### src/rtl/mem_access_pkg.sv
`default_nettype none
// +--------------------------------------------------------------------+
// | mem_access_pkg: shared types and defaults for the memory controller|
// | Rev 1.0                                                            |
// +--------------------------------------------------------------------+
package mem_access_pkg;

  localparam int DEF_INST_WORDS = 50;
  localparam int DEF_MEM_WORDS  = 89;

  typedef enum logic [2:0] {
    S_IDLE      = 3'd0,
    S_RD        = 3'd1,
    S_WR_SETUP  = 3'd2,
    S_WR_STROBE = 3'd3,
    S_WR_HOLD   = 3'd4,
    S_RESP      = 3'd5
  } state_e;

  typedef enum logic [1:0] {
    FETCH = 2'd0,
    LOAD  = 2'd1,
    STORE = 2'd2
  } access_kind_e;

endpackage
`default_nettype wire

### src/rtl/mem_access_ctrl_if.sv
`default_nettype none
// +--------------------------------------------------------------------+
// | mem_access_ctrl_if: datapath request and memory bus bundle         |
// | Rev 1.0                                                            |
// +--------------------------------------------------------------------+
interface mem_access_ctrl_if #(
  parameter int N = 32
);
  logic         if_req;
  logic [N-1:0] if_pc;
  logic         if_ready;
  logic [N-1:0] if_instr;
  logic         d_req;
  logic         d_we;
  logic [N-1:0] d_addr;
  logic [N-1:0] d_wdata;
  logic         d_ready;
  logic [N-1:0] d_rdata;
  logic         err;
  logic [N-1:0] mem_adr;
  logic [N-1:0] mem_data_in;
  logic [N-1:0] mem_data_out;
  logic         mem_write;
  logic         for_data_mem;

  // slave: the controller; master: the datapath plus memory around it
  modport slave (
    input  if_req, if_pc, d_req, d_we, d_addr, d_wdata, mem_data_out,
    output if_ready, if_instr, d_ready, d_rdata, err,
           mem_adr, mem_data_in, mem_write, for_data_mem
  );

  modport master (
    output if_req, if_pc, d_req, d_we, d_addr, d_wdata, mem_data_out,
    input  if_ready, if_instr, d_ready, d_rdata, err,
           mem_adr, mem_data_in, mem_write, for_data_mem
  );
endinterface
`default_nettype wire

### src/rtl/mem_range_check.sv
`default_nettype none
// +--------------------------------------------------------------------+
// | mem_range_check: combinational legality check for one access       |
// | Rev 1.0                                                            |
// +--------------------------------------------------------------------+
module mem_range_check
  import mem_access_pkg::*;
#(
  parameter int N          = 32,
  parameter int INST_WORDS = DEF_INST_WORDS,
  parameter int MEM_WORDS  = DEF_MEM_WORDS
) (
  input  access_kind_e kind,
  input  logic [N-1:0] addr,
  input  logic         we,
  output logic         ok
);

  localparam logic [N-1:0] c_inst_lim = N'(INST_WORDS);
  localparam logic [N-1:0] c_mem_lim  = N'(MEM_WORDS);

  logic w_is_store;

  assign w_is_store = we | (kind == STORE);

  // Fetches are byte addresses; data accesses are word indices.
  always_comb begin
    ok = 1'b0;
    unique case (kind)
      FETCH:       ok = (addr[1:0] == 2'b00) && ((addr >> 2) < c_inst_lim);
      LOAD, STORE: ok = (addr < c_mem_lim) && (!w_is_store || (addr >= c_inst_lim));
      default:     ok = 1'b0;
    endcase
  end

endmodule
`default_nettype wire

### src/rtl/mem_access_ctrl.sv
`default_nettype none
// +--------------------------------------------------------------------+
// | mem_access_ctrl: fetch/load/store arbiter and sequencer for the    |
// | unified main memory of the multi-cycle core.   Rev 1.0             |
// +--------------------------------------------------------------------+
module mem_access_ctrl
  import mem_access_pkg::*;
#(
  parameter int N          = 32,
  parameter int INST_WORDS = DEF_INST_WORDS,
  parameter int MEM_WORDS  = DEF_MEM_WORDS
) (
  input  logic              clk,
  input  logic              rst_n,
  mem_access_ctrl_if.slave  bus
);

  state_e       r_state;
  state_e       w_next;
  access_kind_e r_kind;
  access_kind_e w_kind;
  logic [N-1:0] w_addr;
  logic         w_accept;
  logic         w_ok;
  logic         r_rej;

  logic [N-1:0] r_mem_adr;
  logic [N-1:0] r_mem_data_in;
  logic [N-1:0] r_if_instr;
  logic [N-1:0] r_d_rdata;
  logic         r_mem_write;
  logic         r_for_data_mem;
  logic         r_if_ready;
  logic         r_d_ready;
  logic         r_err;

  assign w_accept = bus.d_req | bus.if_req;

  // Data side wins when both requests are present.
  always_comb begin
    w_kind = FETCH;
    w_addr = bus.if_pc;
    if (bus.d_req) begin
      w_kind = bus.d_we ? STORE : LOAD;
      w_addr = bus.d_addr;
    end
  end

  mem_range_check #(
    .N          (N),
    .INST_WORDS (INST_WORDS),
    .MEM_WORDS  (MEM_WORDS)
  ) u_range_check (
    .kind (w_kind),
    .addr (w_addr),
    .we   (bus.d_req & bus.d_we),
    .ok   (w_ok)
  );

  always_comb begin
    w_next = r_state;
    unique case (r_state)
      S_IDLE: begin
        if (w_accept) begin
          if (!w_ok)                w_next = S_RESP;
          else if (w_kind == STORE) w_next = S_WR_SETUP;
          else                      w_next = S_RD;
        end
      end
      S_RD:        w_next = S_RESP;
      S_WR_SETUP:  w_next = S_WR_STROBE;
      S_WR_STROBE: w_next = S_WR_HOLD;
      S_WR_HOLD:   w_next = S_RESP;
      S_RESP:      w_next = S_IDLE;
      default:     w_next = S_IDLE;
    endcase
  end

  always_ff @(posedge clk or negedge rst_n) begin
    if (!rst_n) begin
      r_state        <= S_IDLE;
      r_kind         <= FETCH;
      r_rej          <= 1'b0;
      r_mem_adr      <= '0;
      r_mem_data_in  <= '0;
      r_if_instr     <= '0;
      r_d_rdata      <= '0;
      r_mem_write    <= 1'b0;
      r_for_data_mem <= 1'b0;
      r_if_ready     <= 1'b0;
      r_d_ready      <= 1'b0;
      r_err          <= 1'b0;
    end else begin
      r_state     <= w_next;
      // Strobe is decoded from the next state so it is a clean flop output.
      r_mem_write <= (w_next == S_WR_STROBE);
      // Ready/err are registered from RESP, so they appear the cycle after it.
      r_if_ready  <= (r_state == S_RESP) && (r_kind == FETCH);
      r_d_ready   <= (r_state == S_RESP) && (r_kind != FETCH);
      r_err       <= (r_state == S_RESP) && r_rej;

      if ((r_state == S_IDLE) && w_accept) begin
        r_kind <= w_kind;
        r_rej  <= !w_ok;
        if (w_ok) begin
          r_mem_adr      <= w_addr;
          r_for_data_mem <= (w_kind != FETCH);
          if (w_kind == STORE) r_mem_data_in <= bus.d_wdata;
        end else if (w_kind == LOAD) begin
          r_d_rdata <= '0;
        end
      end

      if (r_state == S_RD) begin
        if (r_kind == FETCH) r_if_instr <= bus.mem_data_out;
        else                 r_d_rdata  <= bus.mem_data_out;
      end
    end
  end

  assign bus.mem_adr      = r_mem_adr;
  assign bus.mem_data_in  = r_mem_data_in;
  assign bus.mem_write    = r_mem_write;
  assign bus.for_data_mem = r_for_data_mem;
  assign bus.if_instr     = r_if_instr;
  assign bus.d_rdata      = r_d_rdata;
  assign bus.if_ready     = r_if_ready;
  assign bus.d_ready      = r_d_ready;
  assign bus.err          = r_err;

endmodule
`default_nettype wire
### src/flat_wrapper.sv
// flat-port wrapper written by rule: the top's interface ports become plain ports
module mem_access_ctrl_flat import mem_access_pkg::*;
#(
  parameter int N          = 32,
  parameter int INST_WORDS = DEF_INST_WORDS,
  parameter int MEM_WORDS  = DEF_MEM_WORDS
)
  (clk, rst_n, bus_if_req, bus_if_pc, bus_d_req, bus_d_we, bus_d_addr, bus_d_wdata, bus_mem_data_out, bus_if_ready, bus_if_instr, bus_d_ready, bus_d_rdata, bus_err, bus_mem_adr, bus_mem_data_in, bus_mem_write, bus_for_data_mem);
  mem_access_ctrl_if #(.N(N)) bus_i ();
  input  logic clk;
  input  logic rst_n;
  input wire logic [$bits(bus_i.if_req)-1:0] bus_if_req;
  input wire logic [$bits(bus_i.if_pc)-1:0] bus_if_pc;
  input wire logic [$bits(bus_i.d_req)-1:0] bus_d_req;
  input wire logic [$bits(bus_i.d_we)-1:0] bus_d_we;
  input wire logic [$bits(bus_i.d_addr)-1:0] bus_d_addr;
  input wire logic [$bits(bus_i.d_wdata)-1:0] bus_d_wdata;
  input wire logic [$bits(bus_i.mem_data_out)-1:0] bus_mem_data_out;
  output wire logic [$bits(bus_i.if_ready)-1:0] bus_if_ready;
  output wire logic [$bits(bus_i.if_instr)-1:0] bus_if_instr;
  output wire logic [$bits(bus_i.d_ready)-1:0] bus_d_ready;
  output wire logic [$bits(bus_i.d_rdata)-1:0] bus_d_rdata;
  output wire logic [$bits(bus_i.err)-1:0] bus_err;
  output wire logic [$bits(bus_i.mem_adr)-1:0] bus_mem_adr;
  output wire logic [$bits(bus_i.mem_data_in)-1:0] bus_mem_data_in;
  output wire logic [$bits(bus_i.mem_write)-1:0] bus_mem_write;
  output wire logic [$bits(bus_i.for_data_mem)-1:0] bus_for_data_mem;
  assign bus_i.if_req = bus_if_req;
  assign bus_i.if_pc = bus_if_pc;
  assign bus_i.d_req = bus_d_req;
  assign bus_i.d_we = bus_d_we;
  assign bus_i.d_addr = bus_d_addr;
  assign bus_i.d_wdata = bus_d_wdata;
  assign bus_i.mem_data_out = bus_mem_data_out;
  assign bus_if_ready = bus_i.if_ready;
  assign bus_if_instr = bus_i.if_instr;
  assign bus_d_ready = bus_i.d_ready;
  assign bus_d_rdata = bus_i.d_rdata;
  assign bus_err = bus_i.err;
  assign bus_mem_adr = bus_i.mem_adr;
  assign bus_mem_data_in = bus_i.mem_data_in;
  assign bus_mem_write = bus_i.mem_write;
  assign bus_for_data_mem = bus_i.for_data_mem;
  mem_access_ctrl #(.N(N), .INST_WORDS(INST_WORDS), .MEM_WORDS(MEM_WORDS)) u_core (.clk(clk), .rst_n(rst_n), .bus(bus_i));
endmodule
### config.mk
export PLATFORM = ihp-sg13g2
export DESIGN_NAME = mem_access_ctrl_flat
export DESIGN_NICKNAME = d
export VERILOG_FILES = /design/src/rtl/mem_access_pkg.sv /design/src/rtl/mem_access_ctrl_if.sv /design/src/rtl/mem_range_check.sv /design/src/rtl/mem_access_ctrl.sv /design/src/flat_wrapper.sv
export SDC_FILE = /design/constraint.sdc
export NUM_CORES = 1
export LEC_CHECK = 0
export BUFFER_PORTS_ARGS = -buffer_cell sg13g2_buf_4
export CAP_MARGIN = 10
export CORE_AREA = 20 20 205 208
export CTS_CLUSTER_SIZE = 6
export DETAILED_ROUTE_END_ITERATION = 10
export DIE_AREA = 0 0 225 228
export PLACE_DENSITY = 0.54
export SYNTH_ARGS = -nofsm -noshare
export SYNTH_HDL_FRONTEND = slang
export SYNTH_SLANG_ARGS = --single-unit
### constraint.sdc
create_clock -name clk -period 1.88 [get_ports clk]
set_input_delay 0.376 -clock clk [delete_from_list [all_inputs] [get_ports clk]]
set_output_delay 0.376 -clock clk [all_outputs]
set_load 0.05 [all_outputs]
# Word-level counts from Yosys, hierarchy flattened
# Index checks and enable logic that the tools add are counted.
# op_classes
n_addsub,0
multipliers,0
n_div,0
n_lt_le_gt_ge,3
eq_ne,8
shift,0
n_mux,13
bitwise,3
reduce_logical,20
# ops
op,count
two-way mux 32 bit,6
"greater-or-equal comparator 32 x 6 -> 1 bit, second input constant",1
"less-than comparator 32 x 7 -> 1 bit, second input constant",1
"less-than comparator 30 x 6 -> 1 bit, second input constant",1
case mux 3 bit (4 select lines),1
"== test 3 x 2 -> 1 bit, second input constant",3
"== test 3 bit, second input constant",2
logical AND 1 bit,6
logical NOT 2 bit,3
two-way mux 2 bit,3
two-way mux 3 bit,2
AND reduction 2 bit,2
nonzero test 2 bit,2
OR reduction 2 bit,2
"== test 3 x 1 -> 1 bit, second input constant",1
logical NOT 3 bit,1
AND reduction 3 bit,1
"== test 2 x 1 -> 1 bit, second input constant",1
"== test 2 bit, second input constant",1
logical NOT 1 bit,2
bitwise OR 1 bit,2
case mux 1 bit (2 select lines),1
AND 1 bit,1
logical OR 1 bit,1
# totals
ff_bits,139
latch_bits,0
mem_bits_rw,0
rom_bits,0
in_bits,133
output_inout_bits,133
word_cells,59
n_memories,0

# Depth between registers and ports, before layout
# logic_depth
word_depth,12
ltp_mapped,9
ltp_nobuf,6

# Cells and area by module
# From an unflattened synthesis, not the netlist that was laid out.
# unflattened
hier_cells,450
area_unflattened_um2,10958.9
# modules_own_cells
module,n_inst,cells_each,area_each_um2,seq_area_each_um2
mem_access_ctrl,1,426,10661.3,6809.4
mem_range_check,1,24,297.6,0.0

# Least setup slack after synthesis
# OpenSTA, ideal clock, no wires.
# synth_path
path_kind,input -> register
from,input port bus_if_pc[28]
to,register u_core.r_mem_adr[3] (netlist: u_core.bus.mem_adr[3])
setup_ps,121
arrival_ps,1452
t_required_ps,1759
path_slack_ps,307
cell_stages,8
n_path_buf,2
cell_sequence,nor4_1 > nand4_1 > mux2_1 > nor4_2 > nand2_1 > buf_2 > buf_4 > mux2_1
# synth_between
elab_chain_cells,6
elab_cells_between_ends,9
cone_classes,order compare (3); mux (2); reduce/logical (4)
# synth_lines
element,line_no,rtl
start: declaration,flat_wrapper.sv:13,input wire logic [$bits(bus_i.if_pc)-1:0] bus_if_pc;
two-way mux 32 bit (*),mem_access_ctrl.sv:43,if (bus.d_req) begin
greater-or-equal comparator 32 x 6 -> 1 bit,mem_range_check.sv:31,"LOAD, STORE: ok = (addr < c_mem_lim) && (!w_is_store || (addr >= c_inst_lim));"
logical OR 1 bit,mem_range_check.sv:31,
logical AND 1 bit,mem_range_check.sv:31,
case mux 1 bit (2 select lines) (*),mem_range_check.sv:29,unique case (kind)
AND reduction 2 bit (no source line) (*),n/a,
end signal: assignment,mem_access_ctrl.sv:106,r_mem_adr <= w_addr;
end: declaration,mem_access_ctrl.sv:27,logic [N-1:0] r_mem_adr;
# Mark *: on every way between the ends. The rest lies on a longest branch, timed or not.
# A chain may end at the register's enable or synchronous reset.

# Final worst setup path
# layout_path
from,input port bus_if_pc[28]
to,register u_core.r_mem_data_in[10] (netlist: u_core.bus.mem_data_in[10])
# layout_between
elab_chain_cells,6
elab_cells_between_ends,9
cone_classes,order compare (3); mux (2); reduce/logical (4)
# layout_lines
element,line_no,rtl
two-way mux 32 bit (*),mem_access_ctrl.sv:43,
greater-or-equal comparator 32 x 6 -> 1 bit,mem_range_check.sv:31,
logical OR 1 bit,mem_range_check.sv:31,
logical AND 1 bit,mem_range_check.sv:31,
case mux 1 bit (2 select lines) (*),mem_range_check.sv:29,
AND reduction 3 bit (no source line) (*),n/a,
end signal: assignment,mem_access_ctrl.sv:108,if (w_kind == STORE) r_mem_data_in <= bus.d_wdata;
end: declaration,mem_access_ctrl.sv:28,logic [N-1:0] r_mem_data_in;
# Marked as above.

==> summary.md <==
* **Hold Crit Depth** 3
* **clock transition at the register clock pins on the worst setup and hold paths after CTS** 0.02 ns
* **first-pass GRT wire length** 39,400 um
* **portion of synthesized cell area occupied by the leading cell type** 67.2%
* **ratio of total power to cell area** 752 nW/um2
* **total CTS buffers** 49
* **core area** 34,200 um2
* **upper clock frequency limit** 644 MHz
* **Global Route Usage Sum** 6.98%
* **via count of the first global-routing pass** 5,081
* **Unique masters post-synth** 26
* **ANT nets after route** 0
* **peak supply drop** 10,600 uV
* **endpoint of the worst register-to-register path** u_core.bus.d_rdata[4]$_DFF_PN0_
* **cell with the most instances after synthesis** dfrbpq_1
* **LEAKAGE** 1300 nW
* **Clk Latency, worst-skew pair** 0.37 ns
* **most used flip-flop cell after synthesis** dfrbpq_1
* **type of origin of the critical path** input pin
* **1st-iter DRT viols** 122
* **synthesized cell area** 10,100 um2
* **count of mapped cells out of synthesis** 430
* **required arrival time at the worst endpoint** 2.13 ns
* **part of the Yosys area used for sequential elements** 67.2%
* **Worst Setup Path Type** in2reg
* **number of hold buffers added after cts** 0
* **run status** finished, violations left
* **wire length per cell** 33.5 um
* **hold wc startpoint** bus_mem_data_out[29]
* **number of buffers on the longest clock path** 3
* **fraction of layout cells with a size suffix above 1** 42.4%
* **minimum period implied by the final worst setup slack** 1.55 ns
* **number of fill cells in the layout** 1,953
* **violated checks** fanout limit
* **# diodes** 0
* **area used by multi-input combinational logic** 3090 um2
* **Hold Slack** 0.182 ns
* **first-pass iteration count of the detailed router** 5
* **Core Rows** 49
* **overall die area** 51,300 um2
* **overall die width** 225 um
* **biggest fanout along the worst timing path** 8
* **die height** 228 um
* **TritonCTS clock tree** done
* **Total Wirelength** 26,600 um
* **Clock Skew** 0.00565 ns
* **final-report max-slew violation count** 0
* **synthesis-to-layout area growth** 56.3%
* **path class of the lowest-slack min-delay path** in2reg
* **port buffer count** 265
* **setup repair bufs after CTS** 0
* **net count of the mapped netlist** 563
* **area of all sequential standard cells** 6810 um2
* **Clock Tree Root** buf_8
* **count of warnings emitted by yosys** 1
* **slew margin rel.** 85.3%
* **pin count of the biggest net entering global routing** 17
* **placer's final routability congestion estimate** 0.610
* **post-CTS resize count** 0
* **Endpoint, Worst Hold** u_core.bus.d_rdata[29]$_DFF_PN0_
* **DRC viols** 0
* **crit share post-route** 82.6%
* **final setup violation count** 0
* **level count of the clock H-tree** 5
* **cell types occupying the most area after synthesis** dfrbpq_1 (67%), mux2_1 (15%), nand2_1 (4.9%)
* **via count of the routed design** 4,360
* **largest area contributor in the netlist** dfrbpq_1
* **commonest cells in the netlist** dfrbpq_1 (139), mux2_1 (82), nand2_1 (69)
* **setup repair after global routing missed its margin** false
* **effective utilization at floorplan** 29.6%
* **gr ovfl total** 0
* **Hold Vio Cnt, Final** 0
* **reg2reg setup slack** 0.43 ns
* **max-fanout violation count** 1
* **area post-placement** 14,300 um2
* **syn_area_per_cell** 23.6 um2
* **final non-filler cell area** 15,800 um2
* **number of nets at the end of the flow** 916
* **number of cells on the worst reg-to-reg path** 8
* **HPWL after DPL** 21,800 um
* **number of antenna violations at the first check in global routing** 0
* **Worst-Margin Slew** 0.368 ns
* **sinks on the clock net** 139
* **Data arrival, critical path** 1.80 ns
* **critical path endpoint category** flip-flop
* **tap cell count** 0
* **I/O Pins** 266
* **launch instance of the worst register-to-register path** u_core.r_state[0]$_DFF_PN0_
* **per-cell via count in the routed design** 5.51
* **flip-flop and latch count after synthesis** 139
* **Maximum Capacitance Violations** 0
-- cell type report --
class / count / share of cell area (%)
clock inverter: 11 / 0.378
sequential: 139 / 43.0
timing repair buffer: 324 / 27.5
multi-input combinational: 265 / 19.5
inverter: 4 / 0.137
clock buffer: 49 / 9.50
-- how the worst max path moves through the flow --
stage	slack, ns	start	end	cells past startpoint
floorplan	0.31	bus_if_pc[28]	u_core.bus.mem_adr[3]$_DFFE_PN0P_	8
global placement	0.06	bus_if_pc[28]	u_core.bus.mem_data_in[11]$_DFFE_PN0P_	8
detailed placement	-0.1	bus_if_pc[28]	u_core.bus.mem_data_in[10]$_DFFE_PN0P_	8
CTS	0.29	bus_if_pc[28]	u_core.bus.mem_data_in[10]$_DFFE_PN0P_	8
global route	0.16	bus_d_addr[23]	u_core.bus.mem_data_in[10]$_DFFE_PN0P_	8
finish	0.33	bus_if_pc[28]	u_core.bus.mem_data_in[10]$_DFFE_PN0P_	8
-- flip-flops by register name (all words and copies together), names as in the netlist --
signal                   flops
u_core.bus.err               1
u_core.bus.if_ready          1
u_core.bus.if_instr         32
u_core.bus.mem_write         1
u_core.r_kind                2
u_core.bus.d_rdata          32
u_core.bus.mem_adr          32
u_core.r_rej                 1
u_core.bus.for_data_mem      1
u_core.bus.d_ready           1
u_core.r_state               3
u_core.bus.mem_data_in      32
-- worst max-delay path, stage by stage --
cell     delay, ns
buf_4         0.06
nor4_1        0.21
nand4_1       0.16
mux2_1        0.15
nor4_2        0.24
nand2_2       0.24
buf_2         0.20
mux2_1        0.16
-- stage by stage --
step	setup TNS [ns]	power, mW	setup WS [ns]	utilization, %	instances
6_report	0	11.9	0.326	46.3	792
5_1_grt	0	12.4	0.158	46.3	792
4_1_cts	0	12.0	0.287	46.3	792
3_5_place_dp	-2.21	8.38	-0.0980	41.7	732
3_3_place_gp	0	8.34	0.0619	41.7	732
2_1_floorplan	0	7.04	0.307	-	430
-- power breakdown --
part | total (mW) | switching (mW) | internal (mW)
logic | 3.07 | 1.79 | 1.28
registers | 5.24 | 0.257 | 4.99
clock network | 3.59 | 1.06 | 2.54
-- cells in the final DEF, fill, tap and decap left out, types with 5 or more instances in the layout --
cell / count
buf_4: 270
nand2_1: 69
a21oi_1: 34
o21ai_1: 5
buf_1: 39
nor2_1: 7
and2_1: 25
nor4_1: 14
buf_16: 16
mux2_1: 82
dfrbpq_1: 139
inv_1: 15
buf_2: 14
buf_8: 34
nor3_1: 5
-- logic make-up after synthesis --
kind of cell	after synthesis	share of synthesized area [%]
mux	82	14.7
simple gates	138	11.6
flops	139	67.2
buf+inv	26	2.29
compound gates	45	4.26
-- layer usage --
layer | global-route usage, % | part of all wire [%] | routed length [um]
Metal2 | 15.9 | 50 | 13200
Metal3 | 12.3 | 50 | 13200
Metal4 | 0.0865 | 0.77 | 204
Metal5 | 0 | 0 | 0
No activity file was read; power rests on OpenSTA's default activity.
